This run uses the IHP SG13G2 PDK with a modified .lib file. The gates' delay, capacitance and power values were changed, so the results differ from those of the original IHP SG13G2. The other PDK files (.lef, .gds, wire RC) are unchanged.

File: src/rtl/alsu_pkg.sv
// Shared ALSU command definitions: field widths, in_cmd bit positions and the
// packed command type used by the command queue and its storage.
package alsu_pkg;

    localparam int CMD_W     = 16;
    localparam int OPERAND_W = 3;
    localparam int OPCODE_W  = 3;

    localparam int CIN_BIT       = 15;
    localparam int SERIAL_IN_BIT = 14;
    localparam int A_LSB         = 11;
    localparam int B_LSB         = 8;
    localparam int OPCODE_LSB    = 5;
    localparam int RED_OP_A_BIT  = 4;
    localparam int RED_OP_B_BIT  = 3;
    localparam int BYPASS_A_BIT  = 2;
    localparam int BYPASS_B_BIT  = 1;
    localparam int DIRECTION_BIT = 0;

    typedef struct packed {
        logic                 cin;
        logic                 serial_in;
        logic [OPERAND_W-1:0] a;
        logic [OPERAND_W-1:0] b;
        logic [OPCODE_W-1:0]  opcode;
        logic                 red_op_a;
        logic                 red_op_b;
        logic                 bypass_a;
        logic                 bypass_b;
        logic                 direction;
    } alsu_cmd_t;

endpackage

File: src/rtl/alsu_cmd_fifo.sv
// Circular command buffer with wrapping pointers and full/empty flags.
// ALSU_CMD_LEVEL_EN additionally exports the registered occupancy as level.
module alsu_cmd_fifo
    import alsu_pkg::*;
#(
    parameter int DEPTH = 4
) (
    input  logic                     clk,
    input  logic                     rst,
    input  logic                     flush,
    input  logic                     push,
    input  logic                     pop,
    input  logic [CMD_W-1:0]         wr_data,
    output logic [CMD_W-1:0]         rd_data,
    output logic                     full,
`ifdef ALSU_CMD_LEVEL_EN
    output logic [$clog2(DEPTH):0]   level,
`endif
    output logic                     empty
);

    localparam int PTR_W = $clog2(DEPTH);

    logic [PTR_W-1:0] wr_ptr;
    logic [PTR_W-1:0] rd_ptr;
    logic [PTR_W:0]   count;
    alsu_cmd_t        mem [DEPTH];

    // DEPTH is a power of two, so the pointers wrap by plain overflow.
    always_ff @(posedge clk) begin
        if (!rst || flush) begin
            wr_ptr <= '0;
            rd_ptr <= '0;
            count  <= '0;
        end else begin
            if (push)
                wr_ptr <= wr_ptr + 1'b1;
            if (pop)
                rd_ptr <= rd_ptr + 1'b1;
            case ({push, pop})
                2'b10:   count <= count + 1'b1;
                2'b01:   count <= count - 1'b1;
                default: count <= count;
            endcase
        end
    end

    always_ff @(posedge clk) begin
        if (push)
            mem[wr_ptr] <= alsu_cmd_t'(wr_data);
    end

    assign rd_data = mem[rd_ptr];
    assign full    = (count == (PTR_W+1)'(DEPTH));
    assign empty   = (count == '0);

`ifdef ALSU_CMD_LEVEL_EN
    assign level = count;
`endif

endmodule

File: src/rtl/alsu_cmd_queue.sv
// ALSU command queue: buffers packed commands and issues them, unpacked and
// registered, to the ALSU register stage. ALSU_CMD_LEVEL_EN adds level/overrun.
module alsu_cmd_queue
    import alsu_pkg::*;
#(
    parameter int         DEPTH       = 4,
    parameter logic [2:0] IDLE_OPCODE = 3'b000
) (
    input  logic                   clk,
    input  logic                   rst,
    input  logic                   in_valid,
    output logic                   in_ready,
    input  logic [CMD_W-1:0]       in_cmd,
    input  logic                   issue_en,
    input  logic                   flush,
    output logic                   cin,
    output logic                   serial_in,
    output logic [OPERAND_W-1:0]   A,
    output logic [OPERAND_W-1:0]   B,
    output logic [OPCODE_W-1:0]    opcode,
    output logic                   red_op_A,
    output logic                   red_op_B,
    output logic                   bypass_A,
    output logic                   bypass_B,
    output logic                   direction,
`ifdef ALSU_CMD_LEVEL_EN
    output logic [$clog2(DEPTH):0] level,
    output logic                   overrun,
`endif
    output logic                   out_valid
);

    logic             push;
    logic             pop;
    logic             fifo_full;
    logic             fifo_empty;
    logic [CMD_W-1:0] head;

    // Pop only sees earlier content, so an empty queue is never bypassed.
    assign in_ready = rst && !fifo_full && !flush;
    assign push     = in_valid && in_ready;
    assign pop      = issue_en && !flush && !fifo_empty;

    alsu_cmd_fifo #(
        .DEPTH (DEPTH)
    ) u_fifo (
        .clk     (clk),
        .rst     (rst),
        .flush   (flush),
        .push    (push),
        .pop     (pop),
        .wr_data (in_cmd),
        .rd_data (head),
        .full    (fifo_full),
`ifdef ALSU_CMD_LEVEL_EN
        .level   (level),
`endif
        .empty   (fifo_empty)
    );

    always_ff @(posedge clk) begin
        if (!rst || flush) begin
            out_valid <= 1'b0;
            cin       <= 1'b0;
            serial_in <= 1'b0;
            A         <= '0;
            B         <= '0;
            opcode    <= IDLE_OPCODE;
            red_op_A  <= 1'b0;
            red_op_B  <= 1'b0;
            bypass_A  <= 1'b0;
            bypass_B  <= 1'b0;
            direction <= 1'b0;
        end else if (pop) begin
            out_valid <= 1'b1;
            cin       <= head[CIN_BIT];
            serial_in <= head[SERIAL_IN_BIT];
            A         <= head[A_LSB +: OPERAND_W];
            B         <= head[B_LSB +: OPERAND_W];
            opcode    <= head[OPCODE_LSB +: OPCODE_W];
            red_op_A  <= head[RED_OP_A_BIT];
            red_op_B  <= head[RED_OP_B_BIT];
            bypass_A  <= head[BYPASS_A_BIT];
            bypass_B  <= head[BYPASS_B_BIT];
            direction <= head[DIRECTION_BIT];
        end else begin
            out_valid <= 1'b0;
        end
    end

`ifdef ALSU_CMD_LEVEL_EN
    always_ff @(posedge clk) begin
        if (!rst || flush)
            overrun <= 1'b0;
        else if (in_valid && fifo_full)
            overrun <= 1'b1;
    end
`endif

endmodule

File: config.mk
export PLATFORM = ihp-sg13g2
export DESIGN_NAME = alsu_cmd_queue
export DESIGN_NICKNAME = d
export VERILOG_FILES = /design/src/rtl/alsu_pkg.sv /design/src/rtl/alsu_cmd_fifo.sv /design/src/rtl/alsu_cmd_queue.sv
export SDC_FILE = /design/constraint.sdc
export NUM_CORES = 1
export LEC_CHECK = 0
export BUFFER_PORTS_ARGS = -buffer_cell sg13g2_buf_4
export CAP_MARGIN = 20
export CORE_ASPECT_RATIO = 1.5
export CORE_MARGIN = 25
export CORE_UTILIZATION = 50
export DETAILED_ROUTE_END_ITERATION = 12
export GPL_TIMING_DRIVEN = 0
export LIB_FILES = /design/modified/sg13g2_stdcell_typ_1p20V_25C.lib
export PLACE_DENSITY = 0.74
export SETUP_SLACK_MARGIN = 0.1
export SKIP_CTS_REPAIR_TIMING = 1
export SLEW_MARGIN = 20
export SYNTH_ARGS = -nofsm -noshare
export SYNTH_HDL_FRONTEND = slang
export SYNTH_SLANG_ARGS = --single-unit
File: constraint.sdc
create_clock -name clk -period 1.6 [get_ports clk]
set_input_delay 0.4 -clock clk [delete_from_list [all_inputs] [get_ports clk]]
set_output_delay 0.4 -clock clk [all_outputs]
set_load 0.005 [all_outputs]
File: ihp-sg13g2_excerpts/config.mk
# From ihp-sg13g2/config.mk (excerpt)
# A value set with ?= is a default, which the design's own settings replace.
export DONT_USE_CELLS += \
sg13g2_lgcp_1 \
sg13g2_sighold \
sg13g2_slgcp_1 \
sg13g2_dfrbp_2
export CORE_MARGIN ?= 17.5
export PLACE_DENSITY ?= 0.65
export MIN_ROUTING_LAYER    ?= Metal2
export MAX_ROUTING_LAYER    ?= Metal5
File: ihp-sg13g2_excerpts/tech.lef
# From ihp-sg13g2/lef/sg13g2_tech.lef (excerpt)
LAYER Metal1
  TYPE ROUTING ;
  DIRECTION HORIZONTAL ;
  PITCH 0.42 ;
  WIDTH 0.16 ;
END Metal1
LAYER Metal2
  TYPE ROUTING ;
  DIRECTION VERTICAL ;
  PITCH 0.48 ;
  WIDTH 0.20 ;
END Metal2
LAYER Metal3
  TYPE ROUTING ;
  DIRECTION HORIZONTAL ;
  PITCH 0.42 ;
  WIDTH 0.20 ;
END Metal3
LAYER Metal4
  TYPE ROUTING ;
  DIRECTION VERTICAL ;
  PITCH 0.48 ;
  WIDTH 0.20 ;
END Metal4
LAYER Metal5
  TYPE ROUTING ;
  DIRECTION HORIZONTAL ;
  PITCH 0.42 ;
  WIDTH 0.20 ;
END Metal5
# From ihp-sg13g2/lef/sg13g2_stdcell.lef (excerpt)
SITE CoreSite
  CLASS CORE ;
  SIZE 0.48 BY 3.78 ;
END CoreSite
File: ihp-sg13g2_excerpts/setRC.tcl
# From ihp-sg13g2/setRC.tcl (excerpt)
# Resistance in kohm and capacitance in pF, per um of wire. Final timing uses extracted values instead.
set_layer_rc -layer Metal2 -resistance 2.53519E-03 -capacitance 1.69121E-04
set_layer_rc -layer Metal3 -resistance 1.54329E-03 -capacitance 1.82832E-04
set_layer_rc -layer Metal4 -resistance 6.31424E-04 -capacitance 1.66454E-04
set_layer_rc -layer Metal5 -resistance 6.84051E-04 -capacitance 8.57431E-05
set_wire_rc -signal -resistance 2.07259E-03 -capacitance 1.73072E-04
set_wire_rc -clock -resistance 2.48603E-03 -capacitance 1.44812E-04
File: ihp-sg13g2_excerpts/modified/cells.lib
/* modified .lib: these are not the original PDK's values */
/* An excerpt, not the whole library; the values are the modified ones that the flow read. It holds,
   for a selection of cell families, the type with the most instances after synthesis (run 1). It
   also covers part of the worst setup path after layout (run 1). Delay tables are given for some
   arcs of that path, cut to the rows and columns near its slews and loads. Of an arc's conditions,
   only those that set its delay on the path are kept. Further tables are examples, with their first
   few index points only. Other cells, attributes and tables are omitted. */
/* /design/modified/sg13g2_stdcell_typ_1p20V_25C.lib (modified) */
library (sg13g2_stdcell_typ_1p20V_25C) {
  delay_model : table_lookup;
  capacitive_load_unit (1,pf);
  leakage_power_unit : "1pW";
  time_unit : "1ns";
  voltage_unit : "1V";
  input_threshold_pct_fall : 50;
  input_threshold_pct_rise : 50;
  nom_voltage : 1.2;
  output_threshold_pct_fall : 50;
  output_threshold_pct_rise : 50;
  slew_lower_threshold_pct_fall : 20;
  slew_lower_threshold_pct_rise : 20;
  slew_upper_threshold_pct_fall : 80;
  slew_upper_threshold_pct_rise : 80;
  power_lut_template (POWER_7x7ds1) {
    variable_1 : input_transition_time;
    variable_2 : total_output_net_capacitance;
  }
  lu_table_template (TIMING_DELAY_7x7ds1) {
    variable_1 : input_net_transition;
    variable_2 : total_output_net_capacitance;
  }
  power_lut_template (passive_POWER_7x1ds1) {
    variable_1 : input_transition_time;
  }
  cell (sg13g2_a21o_1) {
    area : 12.7008;
    cell_leakage_power : 180.457;
    pin (X) {
      direction : "output";
      function : "((A1*A2)+B1)";
      internal_power () {
        related_pin : "B1";
        rise_power (POWER_7x7ds1) {
          index_1 ("0.0186, 0.0966");
          index_2 ("0.001, 0.0234, 0.039");
          values ( \
            "0.00700097, 0.00746711, 0.00746872", \
            "0.00660215, 0.00699776, 0.00714797" \
          );
        }
      }
    }
    pin (A1) {
      direction : "input";
      capacitance : 0.00312522;
    }
    pin (A2) {
      direction : "input";
      capacitance : 0.00322844;
    }
    pin (B1) {
      direction : "input";
      capacitance : 0.00302637;
    }
  }
  cell (sg13g2_a21o_2) {
    area : 14.5152;
    pin (X) {
      direction : "output";
      function : "((A1*A2)+B1)";
      timing () {
        related_pin : "A2";
        timing_sense : positive_unate;
        timing_type : combinational;
        when : "!B1";
        cell_fall (TIMING_DELAY_7x7ds1) {
          index_1 ("0.0186, 0.0966, 0.174");
          index_2 ("0.001, 0.0468");
          values ( \
            "0.126943, 0.205121", \
            "0.159322, 0.23756", \
            "0.183742, 0.263289" \
          );
        }
      }
    }
    pin (A1) {
      direction : "input";
      capacitance : 0.00333354;
    }
    pin (A2) {
      direction : "input";
      capacitance : 0.00332624;
    }
    pin (B1) {
      direction : "input";
      capacitance : 0.00316081;
    }
  }
  cell (sg13g2_and2_1) {
    area : 9.072;
    cell_leakage_power : 257.331;
    pin (X) {
      direction : "output";
      function : "(A*B)";
      timing () {
        related_pin : "A";
        timing_sense : positive_unate;
        timing_type : combinational;
        cell_rise (TIMING_DELAY_7x7ds1) {
          index_1 ("0.0186, 0.0966, 0.174");
          index_2 ("0.001, 0.0234, 0.039");
          values ( \
            "0.0669605, 0.136433, 0.180573", \
            "0.0994721, 0.169927, 0.213991", \
            "0.120807, 0.192097, 0.236388" \
          );
        }
      }
    }
    pin (A) {
      direction : "input";
      capacitance : 0.00269511;
    }
    pin (B) {
      direction : "input";
      capacitance : 0.00268829;
    }
  }
  cell (sg13g2_buf_1) {
    area : 7.2576;
    cell_leakage_power : 123.555;
    pin (X) {
      direction : "output";
      function : "A";
    }
    pin (A) {
      direction : "input";
      capacitance : 0.00303294;
    }
  }
  cell (sg13g2_buf_8) {
    area : 23.5872;
    pin (X) {
      direction : "output";
      function : "A";
      timing () {
        related_pin : "A";
        timing_sense : positive_unate;
        timing_type : combinational;
        cell_rise (TIMING_DELAY_7x7ds1) {
          index_1 ("0.0186, 0.0966, 0.174");
          index_2 ("0.001, 0.1872");
          values ( \
            "0.0720728, 0.166037", \
            "0.120845, 0.216327", \
            "0.152576, 0.25059" \
          );
        }
      }
    }
    pin (A) {
      direction : "input";
      capacitance : 0.0114781;
    }
  }
  cell (sg13g2_dfrbpq_1) {
    area : 48.9888;
    cell_leakage_power : 648.355;
    pin (Q) {
      direction : "output";
      function : "IQ";
    }
    pin (CLK) {
      direction : "input";
      capacitance : 0.00354519;
      internal_power () {
        rise_power (passive_POWER_7x1ds1) {
          index_1 ("0.0186, 0.0966");
          values ( \
            "0.0121515, 0.0117266" \
          );
        }
      }
    }
    pin (D) {
      direction : "input";
      capacitance : 0.00181711;
    }
    pin (RESET_B) {
      direction : "input";
      capacitance : 0.00651092;
    }
    ff (IQ,IQN) {
      clear : "RESET_B'";
      clocked_on : "CLK";
      next_state : "D";
    }
  }
  cell (sg13g2_dfrbpq_2) {
    area : 50.8032;
    pin (Q) {
      direction : "output";
      function : "IQ";
      timing () {
        related_pin : "CLK";
        timing_sense : non_unate;
        timing_type : rising_edge;
        cell_rise (TIMING_DELAY_7x7ds1) {
          index_1 ("0.0186, 0.0966");
          index_2 ("0.001, 0.0468");
          values ( \
            "0.24117, 0.344513", \
            "0.29524, 0.39857" \
          );
        }
      }
    }
    pin (CLK) {
      direction : "input";
      capacitance : 0.0035572;
    }
    pin (D) {
      direction : "input";
      capacitance : 0.0018218;
    }
    pin (RESET_B) {
      direction : "input";
      capacitance : 0.00656732;
    }
    ff (IQ,IQN) {
      clear : "RESET_B'";
      clocked_on : "CLK";
      next_state : "D";
    }
  }
  cell (sg13g2_inv_1) {
    area : 5.4432;
    cell_leakage_power : 105.215;
    pin (Y) {
      direction : "output";
      function : "!(A)";
    }
    pin (A) {
      direction : "input";
      capacitance : 0.00372769;
    }
  }
  cell (sg13g2_inv_4) {
    area : 10.8864;
    pin (Y) {
      direction : "output";
      function : "!(A)";
      timing () {
        related_pin : "A";
        timing_sense : negative_unate;
        timing_type : combinational;
        cell_rise (TIMING_DELAY_7x7ds1) {
          index_1 ("0.0186, 0.0966");
          index_2 ("0.001, 0.0936");
          values ( \
            "0.0132009, 0.0666836", \
            "0.0245421, 0.100191" \
          );
        }
      }
    }
    pin (A) {
      direction : "input";
      capacitance : 0.0145874;
    }
  }
  cell (sg13g2_mux2_1) {
    area : 18.144;
    cell_leakage_power : 241.412;
    pin (X) {
      direction : "output";
      function : "(!S*A0)+(S*A1)";
      timing () {
        related_pin : "A0";
        timing_sense : positive_unate;
        timing_type : combinational;
        cell_rise (TIMING_DELAY_7x7ds1) {
          index_1 ("0.0186, 0.0966");
          index_2 ("0.001, 0.0234, 0.039");
          values ( \
            "0.0878716, 0.166418, 0.21579", \
            "0.127371, 0.206288, 0.255768" \
          );
        }
      }
      internal_power () {
        related_pin : "S";
        rise_power (POWER_7x7ds1) {
          index_1 ("0.0186, 0.0966");
          index_2 ("0.001, 0.0234");
          values ( \
            "0.0157936, 0.0164558", \
            "0.0156346, 0.0162633" \
          );
        }
      }
    }
    pin (A0) {
      direction : "input";
      capacitance : 0.00266933;
    }
    pin (A1) {
      direction : "input";
      capacitance : 0.00276923;
    }
    pin (S) {
      direction : "input";
      capacitance : 0.0048483;
    }
  }
  cell (sg13g2_nand2_1) {
    area : 7.2576;
    cell_leakage_power : 101.557;
    pin (Y) {
      direction : "output";
      function : "!(A*B)";
      timing () {
        related_pin : "A";
        timing_sense : negative_unate;
        timing_type : combinational;
        cell_rise (TIMING_DELAY_7x7ds1) {
          index_1 ("0.0186, 0.0966");
          index_2 ("0.001, 0.0234");
          values ( \
            "0.0327139, 0.125079", \
            "0.0629361, 0.186499" \
          );
        }
      }
    }
    pin (A) {
      direction : "input";
      capacitance : 0.00317452;
    }
    pin (B) {
      direction : "input";
      capacitance : 0.00327593;
    }
  }
  cell (sg13g2_nor2_2) {
    area : 10.8864;
    pin (Y) {
      direction : "output";
      function : "!(A+B)";
      timing () {
        related_pin : "A";
        timing_sense : negative_unate;
        timing_type : combinational;
        cell_fall (TIMING_DELAY_7x7ds1) {
          index_1 ("0.0186, 0.0966");
          index_2 ("0.001, 0.0234, 0.039");
          values ( \
            "0.0191523, 0.0411617, 0.0553965", \
            "0.0396008, 0.0744925, 0.0920889" \
          );
        }
      }
    }
    pin (A) {
      direction : "input";
      capacitance : 0.00528102;
    }
    pin (B) {
      direction : "input";
      capacitance : 0.00509993;
    }
  }
  cell (sg13g2_nor3_1) {
    area : 9.072;
    cell_leakage_power : 183.512;
    pin (Y) {
      direction : "output";
      function : "!(A+B+C)";
    }
    pin (A) {
      direction : "input";
      capacitance : 0.00273999;
    }
    pin (B) {
      direction : "input";
      capacitance : 0.00275026;
    }
    pin (C) {
      direction : "input";
      capacitance : 0.00263787;
    }
  }
  cell (sg13g2_o21ai_1) {
    area : 9.072;
    cell_leakage_power : 134.238;
    pin (Y) {
      direction : "output";
      function : "!((A1+A2)*B1)";
      timing () {
        related_pin : "A1";
        timing_sense : negative_unate;
        timing_type : combinational;
        cell_rise (TIMING_DELAY_7x7ds1) {
          index_1 ("0.0186, 0.0966");
          index_2 ("0.001, 0.0234, 0.039");
          values ( \
            "0.0594889, 0.199028, 0.294576", \
            "0.08486, 0.227868, 0.323668" \
          );
        }
      }
    }
    pin (A1) {
      direction : "input";
      capacitance : 0.00428187;
    }
    pin (A2) {
      direction : "input";
      capacitance : 0.00424256;
    }
    pin (B1) {
      direction : "input";
      capacitance : 0.00407623;
    }
  }
  cell (sg13g2_or4_2) {
    area : 16.3296;
    cell_leakage_power : 233.016;
    pin (X) {
      direction : "output";
      function : "(A+B+C+D)";
      timing () {
        related_pin : "A";
        timing_sense : positive_unate;
        timing_type : combinational;
        cell_rise (TIMING_DELAY_7x7ds1) {
          index_1 ("0.0186, 0.0966");
          index_2 ("0.001, 0.0468, 0.078");
          values ( \
            "0.0777149, 0.153337, 0.197693", \
            "0.123099, 0.198971, 0.24329" \
          );
        }
      }
    }
    pin (A) {
      direction : "input";
      capacitance : 0.00287607;
    }
    pin (B) {
      direction : "input";
      capacitance : 0.00279455;
    }
    pin (C) {
      direction : "input";
      capacitance : 0.00275912;
    }
    pin (D) {
      direction : "input";
      capacitance : 0.00266343;
    }
  }
  cell (sg13g2_tiehi) {
    area : 7.2576;
    cell_leakage_power : 53.4208;
    pin (L_HI) {
      direction : "output";
      function : "1";
    }
  }
  cell (sg13g2_xnor2_1) {
    area : 14.5152;
    cell_leakage_power : 366.162;
    pin (Y) {
      direction : "output";
      function : "!(A^B)";
      timing () {
        related_pin : "A";
        timing_sense : non_unate;
        timing_type : combinational;
        cell_rise (TIMING_DELAY_7x7ds1) {
          index_1 ("0.0186, 0.0966, 0.174");
          index_2 ("0.001, 0.0234, 0.039");
          values ( \
            "0.0549401, 0.188279, 0.27911", \
            "0.0827572, 0.220769, 0.311968", \
            "0.100038, 0.248831, 0.340817" \
          );
        }
      }
    }
    pin (A) {
      direction : "input";
      capacitance : 0.00713967;
    }
    pin (B) {
      direction : "input";
      capacitance : 0.00646215;
    }
  }
}
# results with the modified .lib
* Yosys cells after proc, flatten, opt, wreduce, memory -nomap -nowiden
Memories as Yosys holds them, arrays and structs flattened. A register that Yosys moved wholly into a read port is not among the register bits. Cells that the tools add are included. Widths: inputs -> output; s select.
Storage, ports and cells: bits in registers 8, latch bits 0, RAM bits 64, ROM bits 0, input bits 21, output and inout port bits 18, word-level logic and storage cells 28, memories 1
Operators by class: add/subtract/negate cells 4, $mul 0, div/mod/pow operators 0, magnitude comparators 0, equal/unequal tests 3, shift operators 0, multiplexer cells 4, bitwise operators 0, reduce and logical (&&, ||, !) cells 12
Memories:
- u_fifo.mem | depth 4, bits a word 16, rd ports 1, clocked after memory_dff 1, wr ports 1, RTL line alsu_cmd_fifo.sv:27 | alsu_cmd_t mem [DEPTH];
Operators with widths (count):
- $pmux 3 s2 | 1
- $logic_and 1x1->1 | 5
- $add 2x1->2 const B | 2
- $logic_not 1->1 | 4
- $add 3x1->3 const B | 1
- $eq 3x3->1 const B | 1
- $logic_not 3->1 | 1
- $mux 1 | 3
- $sub 3x1->3 const B | 1
- $eq 2x1->1 const B | 1
- $eq 2x2->1 const B | 1
- $reduce_bool 2->1 | 1
- $logic_or 1x1->1 | 1

* Depth between registers and ports, before layout
Gate-level depths: netlist (run 1).
depth after elaboration 7, depth in mapped cells 7, mapped depth without buffers 5

* By module
A second synthesis (run 1) with hierarchy kept.
Second synthesis, totals: cell total of the unflattened synthesis 278, area total of the unflattened synthesis 7304.7 um^2
Modules (own cells, without submodules):
- alsu_cmd_fifo | instances 1, cells an instance 202, area an instance 5973.0 um^2, seq. area each 3576.2 um^2
- alsu_cmd_queue | instances 1, cells an instance 76, area an instance 1331.8 um^2, seq. area each 832.8 um^2

* Least setup slack after synthesis (run 1)
No wires, ideal clock.
kind in2reg, start input flush, end memory u_fifo.mem[3][10] (netlist name), setup time 172 ps, data arrival time 1469 ps, data required time 1428 ps, setup slack -41 ps, stages 7, cells stage by stage nand2b_2 -> a21o_2 -> inv_4 -> nand4_1 -> buf_4 -> buf_16 -> mux2_1
Between the ends: cells in the longest elaborated chain, start to end 5
RTL lines:
- start: declaration | RTL line alsu_cmd_queue.sv:15 | input logic flush,
- $logic_not 1->1 | RTL line alsu_cmd_queue.sv:40 | assign in_ready = rst && !fifo_full && !flush;
- $logic_and 1x1->1 | RTL line alsu_cmd_queue.sv:40
- via in_ready | RTL line alsu_cmd_queue.sv:12 | output logic in_ready,
- $logic_and 1x1->1 | RTL line alsu_cmd_queue.sv:41 | assign push = in_valid && in_ready;
- $mux 1 | RTL line alsu_cmd_fifo.sv:49 | if (push)
- $mux 1 (implied by the code) | RTL line alsu_cmd_fifo.sv:50 | mem[wr_ptr] <= alsu_cmd_t'(wr_data);
- end: declaration | RTL line alsu_cmd_fifo.sv:27
The timed path passes the listed nets, and every way through them passes these cells.

* Final worst setup path (run 1)
start register u_fifo.count[0], end output in_ready
Between the ends: cells in the longest elaborated chain, start to end 4
RTL lines:
- start: declaration | RTL line alsu_cmd_fifo.sv:26 | logic [PTR_W:0] count;
- start signal: assignment | RTL line alsu_cmd_fifo.sv:41 | 2'b10: count <= count + 1'b1;
- start signal: assignment | RTL line alsu_cmd_fifo.sv:42 | 2'b01: count <= count - 1'b1;
- start signal: assignment | RTL line alsu_cmd_fifo.sv:43 | default: count <= count;
- $eq 3x3->1 | RTL line alsu_cmd_fifo.sv:54 | assign full = (count == (PTR_W+1)'(DEPTH));
- $logic_not 1->1 | RTL line alsu_cmd_queue.sv:40
- $logic_and 1x1->1 (2 in series) | RTL line alsu_cmd_queue.sv:40
- end: declaration | RTL line alsu_cmd_queue.sv:12
No other way between the ends.

* Cells and area after synthesis (run 1), for the excerpt's cell types
Cells by type:
- dfrbpq_1 | count 88, total area 4311.0 um^2
- mux2_1 | count 59, total area 1070.5 um^2
- and2_1 | count 18, total area 163.3 um^2
- a21o_1 | count 17, total area 215.9 um^2
- o21ai_1 | count 5, total area 45.4 um^2
- buf_1 | count 5, total area 36.3 um^2
- nand2_1 | count 5, total area 36.3 um^2
- nor3_1 | count 4, total area 36.3 um^2
- inv_1 | count 4, total area 21.8 um^2
- buf_8 | count 3, total area 70.8 um^2
- or4_2 | count 1, total area 16.3 um^2
- a21o_2 | count 1, total area 14.5 um^2
- xnor2_1 | count 1, total area 14.5 um^2
- inv_4 | count 1, total area 10.9 um^2
- tiehi | count 1, total area 7.3 um^2
- other types (16) | count 54, total area 1090.5 um^2
- total | count 267, total area 7161.4 um^2

* Worst setup path after layout (run 1), arc by arc
Loads are pin plus wire capacitance. Wire resistance can move a delay away from a plain table lookup.
Start of the path: kind reg2out, clock arrival at the launching flip-flop 0.4546 ns
Arc by arc:
- dfrbpq_2 | pins CLK to Q, edge in and out rise to rise, input wire delay 0.0000 ns, input transition 0.0441 ns, output load 0.0251 pF, arc delay 0.3130 ns, arrival at the output 0.7676 ns
- nor2_2 | pins A to Y, edge in and out rise to fall, input wire delay 0.0005 ns, input transition 0.0900 ns, output load 0.0056 pF, arc delay 0.0448 ns, arrival at the output 0.8129 ns
- a21o_2 | pins A2 to X, edge in and out fall to fall, input wire delay 0.0000 ns, input transition 0.0268 ns, output load 0.0407 pF, arc delay 0.1976 ns, arrival at the output 1.0106 ns
- inv_4 | pins A to Y, edge in and out fall to rise, input wire delay 0.0008 ns, input transition 0.0905 ns, output load 0.0257 pF, arc delay 0.0432 ns, arrival at the output 1.0546 ns
- buf_8 | pins A to X, edge in and out rise to rise, input wire delay 0.0002 ns, input transition 0.0348 ns, output load 0.0112 pF, arc delay 0.0873 ns, arrival at the output 1.1422 ns
End of the path: data arrival time 1.1424 ns, data required time 1.2000 ns, setup slack 0.0576 ns

# results with the modified .lib
==> metrics.md, run 1 <==
| Metric | Value |
|---|---|
| Outcome | finished with violations |
| Violated checks | fanout limit |
| Reg clk slew, reported paths | 50 ps |
| Ports | 39 |
| Routed vias | 2509 |
| Tot GR Track Use | 0.05874 |
| Vias per cell | 5.502 |
| Post-synth top area share | 0.6020 |
| Max Root-Sink Buffers | 2 |
| Ant diodes | 0 |
| Slew headroom | 0.8881 |
| Crit path kind | register to output pin |
| Logic pwr share | 0.062 |
| Fmax | 648.3 MHz |
| Fill cells | 592 |
| Top cells by count, synth | dfrbpq_1, mux2_1, and2_1, a21o_1, mux4_1 |
| Die width | 147.7 um |
| Die H | 196.6 um |
| Main synth FF type | dfrbpq_1 |
| Post-route DRC | 0 |
| Routed WL per cell | 26.71 um |
| Ys Warns | 1 |
| Post-Syn Area | 7161 um^2 |
| Clock period minus worst slack | 1542 ps |
| Max-fanout violation count | 1 |
| Port-buffer cells | 38 |
| H-Tree Depth | 4 |
| Area contributors post-synth | dfrbpq_1, mux2_1, mux4_1 |
| Fin cells | 456 |
| Worst Path Required | 1200 ps |
| Count leader, synth | dfrbpq_1 |
| Crit path cell chain | nor2_2 > a21o_2 > inv_4 > buf_8 |
| Register area share after synthesis | 0.6020 |
| Least-Margin Pin Slew | 280.6 ps |
| RSZ-0062 raised after global routing | yes |
| Gpl congestion | 0.4822 |
| Fin util | 0.6974 |
| Drt initial violations | 115 |
| Final hold viol count | 0 |
| Vias in the first global route | 2575 |
| Clock power share | 0.390 |
| Setup WS pre-CTS | -813.0 ps |
| Critical path's largest stage delay | 310 ps |
| Post-route antenna net violation count | 0 |
| Synth unique cells | 31 |
| Fin. max-slew vios | 0 |
| Clock Tree Root | buf_8 |
| Sequential share of power | 0.549 |
| Placed cells | 403 |
| Cell Int Power | 0.005374 W |
| Net Switching | 0.0009944 W |
| Drt first pass iters | 4 |
| Post-synth top area cell | dfrbpq_1 |
| Starting Density | 0.5142 |
| Switching Fraction | 0.1561 |
| Design area | 9712 um^2 |
| VDD IR-drop max | 0.004391 V |
| Die area | 29040 um^2 |
| Final worst setup slack | 57.59 ps |
| CTS Sinks | 88 |
| Site Rows | 38 |
| Startpoint Class | register |
| Post-Syn Instances | 267 |
| Pwr dens | 655.8 nW/um^2 |
| Hold slack | 167.2 ps |
| R2R cell count | 8 |
| WL Metal3 | 4.861 mm |
| Cts bufs inserted | 17 |
| Nets | 471 |
| Leak | 353.0 nW |
| CP endpoint kind | output pin |
| Worst hold stages | 3 |
| Global-route wire length before repair | 18.21 mm |
| Initial antenna violation count | 0 |
| DP HPWL | 8.786 mm |
| Core region area | 13930 um^2 |
| Insertion delay to the later sink of the worst-skew pair | 460 ps |
| CTS tree | done |
| Placed Area | 8455 um^2 |
| Flops & latches, synth | 88 |
| Largest net degree at the start of global routing | 17 |
| Synthesis-to-layout area growth | 35.62% |
| Post-Route WL | 12.18 mm |
| Avg Inst Size Synth | 26.82 um^2 |
| WP data arrival | 1140 ps |
| Overflow after GRT | 0 |
| Hold/Removal Path Class | input pin to register |
| Tcrit/Tclk final | 0.9640 |
| Setup violators final | 0 |
| CP Max Fanout | 6 |
| Skew final | 6.112 ps |
| Wl on Metal2 | 7.155 mm |
| Metal4 wire length | 162 um |
| Max Cap Viol | 0 |
| Crit path max-delay cell type | dfrbpq_2 |
| Layout cell share with drive strength beyond 1 | 0.2171 |
| Tapcell count | 0 |
power by group through the flow:
stage	registers (W)	clock network [W]	logic, W
3_3_place_gp	0.00353	0	0.000360
3_5_place_dp	0.00354	0	0.000371
6_report	0.00349	0.00248	0.000392
2_1_floorplan	0.00352	0	0.000294
4_1_cts	0.00349	0.00252	0.000374
5_1_grt	0.00350	0.00261	0.000417
flip-flops by register name, indices dropped and copies added, names as in the netlist:
signal,cells
opcode,3
cin,1
bypass_A,1
serial_in,1
bypass_B,1
u_fifo.rd_ptr,2
u_fifo.mem,64
A,3
red_op_A,1
red_op_B,1
u_fifo.wr_ptr,2
B,3
direction,1
u_fifo.count,3
out_valid,1
through the flow:
stage	TNS, ps	total power [W]
3_3_place_gp	-18990	0.003893
3_5_place_dp	-40720	0.003908
5_1_grt	-76.23	0.006528
4_1_cts	-15910	0.006386
6_report	0	0.006369
2_1_floorplan	-550.8	0.003814
path summary, 6_finish.rpt:
check | startpoint | to | slack, ps
max | u_fifo.count[0] | in_ready | 60
min reg2reg | u_fifo.mem[2][10] | u_fifo.mem[2][10] | 440
min | rst | u_fifo.rd_ptr[1] | 170
max reg2reg | u_fifo.count[0] | u_fifo.mem[3][9] | 60
cells in the final DEF (no fill, tap or decap):
cell type,count
nand3b_1,3
and2_2,1
nand2_1,4
nand2b_1,2
tiehi,88
dfrbpq_2,3
a221oi_1,1
buf_4,44
buf_1,28
nor2_1,3
or3_1,1
nor2_2,1
o21ai_1,5
and2_1,17
dfrbpq_1,85
nor3_1,4
or4_2,1
mux4_1,16
buf_2,6
nand2_2,1
inv_1,12
buf_8,11
nand4_1,2
inv_4,1
nand2b_2,1
xnor2_1,1
a21o_1,17
mux2_1,59
buf_16,20
nor4_2,1
mux2_2,6
a21o_2,1
a21oi_2,1
nand3_1,3
nor2b_1,2
a21oi_1,4
kinds of logic after synthesis:
logic type / synth area share
other: 0.001013
DFF: 0.6020
and+or+nand+nor: 0.06182
muxes: 0.2513
AOI/OAI and AO/OA: 0.04687
xor gates and xnor gates: 0.002027
buffers and inverters: 0.03496
layer usage:
layer | track usage | share of wire
Metal3 | 0.08633 | 0.40
Metal5 | 0 | 0
Metal2 | 0.1563 | 0.59
Metal4 | 0 | 0.013
critical path, delay by kind of cell (launching register included):
kind,cells,cell delay [ps]
AO/OA/AOI/OAI,1,200
buffers and inverters,2,130
flip-flops,1,310
AND/OR/NAND/NOR,1,40
final cells by class:
cell class | count | area [um^2] | share of cell area
plain buffers | 14 | 274.0 | 0.02821
clock buffers | 17 | 749.3 | 0.07715
clock inverters | 8 | 43.55 | 0.004483
inverters | 5 | 32.66 | 0.003363
multi-input cells | 158 | 2618 | 0.2696
flip-flops and latches | 88 | 4316 | 0.4444
tie cells | 88 | 638.7 | 0.06576
repair buffers | 78 | 1040 | 0.1070
Power figures use the tool's default switching activity.
==> run 2: changes to the inputs <==
- GPL_TIMING_DRIVEN: 0 -> unset
# results with the modified .lib
==> run 2 against run 1 <==
Net effect:
- critical endpoint unchanged
- register-to-register slack better by 50 ps
- the flow still finishes with violations (fanout limit)
- die area stayed put
- global-route usage is 0.40 points lower
- highest routed layer unchanged
- cell area is 4.2% lower
==> metrics.md, run 2 (same netlist as run 1, synthesis figures left out) <==
| Metric | Value |
|---|---|
| Outcome | finished with violations |
| Violated checks | fanout limit |
| Final TNS setup | 0 ps (unchanged) |
| Port-buffer cells | 38 (unchanged) |
| Insertion delay to the later sink of the worst-skew pair | 460 ps (about the same) |
| Largest net degree at the start of global routing | 17 (unchanged) |
| Max Root-Sink Buffers | 2 (unchanged) |
| CTS tree | done |
| Fmax | 641.4 MHz (-1.1%) |
| Hold/Removal Path Class | input pin to register |
| Initial antenna violation count | 0 (unchanged) |
| Nets | 453 (-3.8%) |
| Flip-flop and latch area | 4316 um^2 (unchanged) |
| CTS Sinks | 88 (unchanged) |
| Startpoint Class | register |
| Pwr dens | 682.0 nW/um^2 (+4.0%) |
| Crit path max-delay cell type | dfrbpq_2 |
| Final worst setup slack | 40.89 ps (-16.71 ps) |
| Tot GR Track Use | 0.05471 (-0.004031) |
| Worst hold stages | 3 (unchanged) |
| Post-route DRC | 0 (unchanged) |
| CP most frequent cell | buf_8 |
| Top reg by flops | u_fifo.mem |
| Setup violators final | 0 (unchanged) |
| Reg clk slew, reported paths | 40 ps (about the same) |
| RSZ-0062 raised after global routing | yes |
| Synthesis-to-layout area growth | 29.97% |
| Die width | 147.7 um (unchanged) |
| Tcrit/Tclk final | 0.9744 (+0.01044) |
| Least-Margin Pin Slew | 355.5 ps (+74.87 ps) |
| Drt initial violations | 90 (-22%) |
| Die area | 29040 um^2 (unchanged) |
| Crit path cell chain | nor2_2 > a21o_2 > inv_4 > buf_8 > buf_8 |
| Clock Tree Root | buf_8 |
| R2R cell count | 4 (-4) |
| CP endpoint kind | output pin |
| Starting Density | 0.5142 (unchanged) |
| Critical path's largest stage delay | 290 ps (-20 ps) |
| Commonest non-fill, non-tap cell in the layout | tiehi |
| Leak | 362.7 nW (+2.8%) |
| Setup WS pre-CTS | -192.0 ps (+621.1 ps) |
| Drt first pass iters | 4 (unchanged) |
| Crit path kind | register to output pin |
| VDD IR-drop max | 0.01068 V (+140%) |
| Global-route wire length before repair | 17.17 mm (-5.7%) |
| Site Rows | 38 (unchanged) |
| Largest register FFs | 64 (unchanged) |
| Routed WL per cell | 25.40 um (-4.9%) |
| PnR Total Power | 0.006348 W (-0.33%) |
| DP HPWL | 8.652 mm (-1.5%) |
| H-Tree Depth | 4 (unchanged) |
| Design area | 9308 um^2 (-4.2%) |
| Core region area | 13930 um^2 (unchanged) |
| Skew final | 8.614 ps (+2.503 ps) |
| Placed Area | 8468 um^2 (+0.15%) |
| Ports | 39 (unchanged) |
| Vias per cell | 5.402 (-1.8%) |
| Final hold viol count | 0 (unchanged) |
| Area of the multi-input gates | 2596 um^2 (-0.83%) |
| WP data arrival | 1160 ps (+20 ps) |
| Post-Route WL | 11.12 mm (-8.7%) |
| Die H | 196.6 um (unchanged) |
| Fill cells | 625 (+5.6%) |
| Gpl congestion | 0.4849 (+0.56%) |
| Max Cap Viol | 0 (unchanged) |
| Ant diodes | 0 (unchanged) |
| Worst Path Required | 1200 ps (about the same) |
| Vias in the first global route | 2545 (-1.2%) |
| CP Max Fanout | 4 (-2) |
| Slew headroom | 0.8582 (-0.02986) |
| Fin util | 0.6683 (-0.02905) |
| Fin. max-slew vios | 0 (unchanged) |
| Clock period minus worst slack | 1559 ps (+16.71 ps) |
| Layout cell share with drive strength beyond 1 | 0.2055 (-0.01163) |
| Tapcell count | 0 (unchanged) |
| Overflow after GRT | 0 (unchanged) |
| Post-route antenna net violation count | 0 (unchanged) |
| Max-fanout violation count | 1 (unchanged) |
| Routed vias | 2366 (-5.7%) |
| Cts bufs inserted | 17 (unchanged) |
| Most frequent cells in the layout | tiehi, dfrbpq_1, mux2_1 |
-- run 2: cell types whose count changed in the layout (fill, tap and decap cells not counted), moves of 2 or more --
cell,before,now
buf_1,28,15
buf_16,20,16
buf_2,6,13
buf_4,44,42
buf_8,11,5
-- run 2: area by class of cell --
cell class | instances | area share
clock buffers | 17 | 0.08051
clock inverters | 8 | 0.004678
inverters | 5 | 0.003509
multi-input cells | 158 | 0.2789
flip-flops and latches | 88 | 0.4637
tie cells | 88 | 0.06862
repair buffers | 74 | 0.1000
-- run 2: routing by layer --
metal,track usage,routed length [um],vias to the layer above
Metal3,0.07926,4401,23
Metal5,0,0,-
Metal1,-,-,1307
Metal2,0.1470,6670,1036
Metal4,0,52,0
-- run 2: worst paths after layout --
| path | slack [ps] | from | endpoint |
|---|---|---|---|
| worst max-delay path | 40 | u_fifo.count[1] | in_ready |
| worst min-delay path | 180 | in_valid | u_fifo.wr_ptr[0] |
| worst max register to register | 110 | u_fifo.wr_ptr[0] | u_fifo.mem[1][0] |
| worst min register to register | 440 | u_fifo.mem[1][15] | u_fifo.mem[1][15] |
-- run 2: report_power, final --
group / internal [W] / switching (W) / total [W]
clock: 0.00165 / 0.000821 / 0.00247
combinational: 0.000274 / 0.000110 / 0.000383
sequential: 0.00345 / 0.0000450 / 0.00349
-- run 2: critical path: cells and delay by family, from the launching register on --
kind                   cells  cell delay, ps
flip-flops                 1             290
AND/OR/NAND/NOR            1              60
AO/OA/AOI/OAI              1             140
buffers and inverters      3             220
-- run 2: through the flow --
stage                     hold slack [ps]  cells
after floorplan                     406.1    354
after detailed placement            423.1    412
after CTS                           169.5    437
after global routing                153.3    438
final                               181.1    438
after global placement              419.5    412
==> run 3: changes to the inputs <==
- CORE_MARGIN: 25 -> unset
- RECOVER_POWER: unset -> 100
# results with the modified .lib
==> run 3 against run 2 <==
Net effect:
- the flow still finishes with violations (fanout limit)
- fmax shrank 0.76%
- sequential share of layout area shrank 0.81 points
- worst hold slack gained 12 ps
- global-route usage grew 1.2 points
- clock-buffer cell count is the same
- utilization grew 0.85 points
- die area shrank 17%
- power grew 0.11%
- sequential cell count is the same
- clock power is essentially flat
==> metrics.md, run 3 (same netlist as run 1, synthesis figures left out) <==
| Metric | Value |
|---|---|
| Drt initial violations | 104 (+16%) |
| Reg2reg start | u_fifo.count[1] |
| Cts bufs inserted | 17 (unchanged) |
| Metal2 GRT Util | 0.1819 (+0.03485) |
| Core region area | 14000 um^2 (+0.50%) |
| Delay-heaviest family, CP | flip-flops |
| Final hold viol count | 0 (unchanged) |
| Commonest non-fill, non-tap cell in the layout | tiehi |
| Starting Density | 0.5117 (-0.002533) |
| Hold/Removal Path Class | input pin to register |
| Ports | 39 (unchanged) |
| Final worst setup slack | 28.90 ps (-11.98 ps) |
| Skew final | 10.12 ps (+1.509 ps) |
| Port-buffer cells | 38 (unchanged) |
| Worst hold start | in_cmd[0] |
| Crit path max-delay cell type | dfrbpq_2 |
| Die H | 181.6 um (-7.6%) |
| Post-route DRC | 0 (unchanged) |
| Setup violators final | 0 (unchanged) |
| Site Rows | 38 (unchanged) |
| Buf/Inv on CP | 3 (unchanged) |
| Fmax | 636.5 MHz (-0.76%) |
| R2R Setup Slk | 50 ps (-60 ps) |
| Setup WS pre-CTS | -119.3 ps (+72.63 ps) |
| CTS Sinks | 88 (unchanged) |
| Insertion delay to the later sink of the worst-skew pair | 460 ps (about the same) |
| Die width | 132.7 um (-10%) |
| Clock period minus worst slack | 1571 ps (+11.98 ps) |
| Outcome | finished with violations |
| Max Root-Sink Buffers | 2 (unchanged) |
| Overflow after GRT | 0 (unchanged) |
| Max Cap Viol | 0 (unchanged) |
| Crit path cell chain | nor2_2 > a21o_2 > inv_4 > buf_8 > buf_8 |
| Tcrit/Tclk final | 0.9819 (+0.007489) |
| Clock Tree Root | buf_8 |
| Slew headroom | 0.8204 (-0.03782) |
| CP Max Fanout | 5 (+1) |
| Gpl congestion | 0.4801 (-0.99%) |
| Worst Path Required | 1200 ps (about the same) |
| Tot GR Track Use | 0.06673 (+0.01202) |
| Critical Path Source | u_fifo.count[1] |
| Synthesis-to-layout area growth | 32.28% |
| Drt first pass iters | 4 (unchanged) |
| Fin. max-slew vios | 0 (unchanged) |
| Reg clk slew, reported paths | 40 ps (about the same) |
| WP data arrival | 1170 ps (about the same) |
| Vias per cell | 5.400 (about the same) |
| RSZ-0062 raised after global routing | yes |
| CP most frequent cell | buf_8 |
| CP endpoint kind | output pin |
| Most frequent cells in the layout | tiehi, dfrbpq_1, mux2_1 |
| Fin util | 0.6768 (+0.008504) |
| Layout cell share with drive strength beyond 1 | 0.2127 (+0.007190) |
| Routed WL per cell | 25.45 um (+0.21%) |
| Final TNS setup | 0 ps (unchanged) |
| Routed vias | 2387 (+0.89%) |
| Fin cells | 442 (+0.91%) |
| Tapcell count | 0 (unchanged) |
| Vias in the first global route | 2570 (+0.98%) |
| Startpoint Class | register |
| Metal3 usage | 0.09407 (+0.01481) |
| Pwr dens | 670.9 nW/um^2 (-1.6%) |
| VDD IR-drop max | 0.009879 V (-7.5%) |
| Metal4 GRT Util | 0.001147 (+0.001147) |
| Violated checks | fanout limit |
| Largest register FFs | 64 (unchanged) |
| PnR Total Power | 0.006355 W (+0.11%) |
| Max-fanout violation count | 1 (unchanged) |
| Leak | 361.8 nW (-0.25%) |
| Critical path's largest stage delay | 310 ps (+20 ps) |
| Largest net degree at the start of global routing | 17 (unchanged) |
| Ant diodes | 0 (unchanged) |
| Post-Route WL | 11.25 mm (+1.1%) |
| Nets | 457 (+0.88%) |
| CTS tree | done |
| Post-route antenna net violation count | 0 (unchanged) |
| Placed cells | 411 (-0.24%) |
| Layer with the highest usage | Metal2 |
| Initial antenna violation count | 0 (unchanged) |
| DP HPWL | 8.468 mm (-2.1%) |
| Crit path kind | register to output pin |
| H-Tree Depth | 4 (unchanged) |
| Global-route wire length before repair | 17.33 mm (+0.92%) |
| Die area | 24100 um^2 (-17%) |
| Top reg by flops | u_fifo.mem |
| Least-Margin Pin Slew | 450.3 ps (+94.82 ps) |
[run 3: final cells by class]
class,count,area (um^2)
timing repair buffer,78,1072
clock buffer,17,749.3
inverter,5,32.66
clock inverter,8,43.55
sequential,88,4316
fill,621,4523
tie,88,638.7
multi-input combinational,158,2620
[run 3: final timing paths]
check | endpoint | depth (start not counted)
worst min-delay path | u_fifo.mem[1][0] | 2
worst min register to register | u_fifo.mem[1][8] | 1
worst max-delay path | in_ready | 5
worst max register to register | u_fifo.mem[2][14] | 7
[run 3: power by group]
part	total, W	switching, W	internal (W)
registers	0.00349	0.0000444	0.00345
clock network	0.00247	0.000825	0.00165
logic	0.000389	0.000112	0.000277
[run 3: worst reg2reg max path, stage by stage (launching register included)]
cell,delay (ps)
dfrbpq_2,310
nor2_2,40
a21o_2,160
buf_1,140
buf_1,140
or4_2,250
buf_4,160
mux2_1,170
[run 3: metal layers]
| layer | up-vias | share of wire | wire length (um) |
|---|---|---|---|
| Metal5 | - | 0 | 0 |
| Metal3 | 28 | 0.38 | 4265 |
| Metal2 | 1039 | 0.60 | 6769 |
| Metal1 | 1320 | - | - |
| Metal4 | 0 | 0.019 | 213 |
[run 3: per-stage QoR]
stage,instance area (um^2),hold slack (ps)
after global placement,8497,419.4
after CTS,9290,161.9
final,9473,193.5
after global routing,9473,151.8
after floorplan,7824,406.1
after detailed placement,8497,422.4
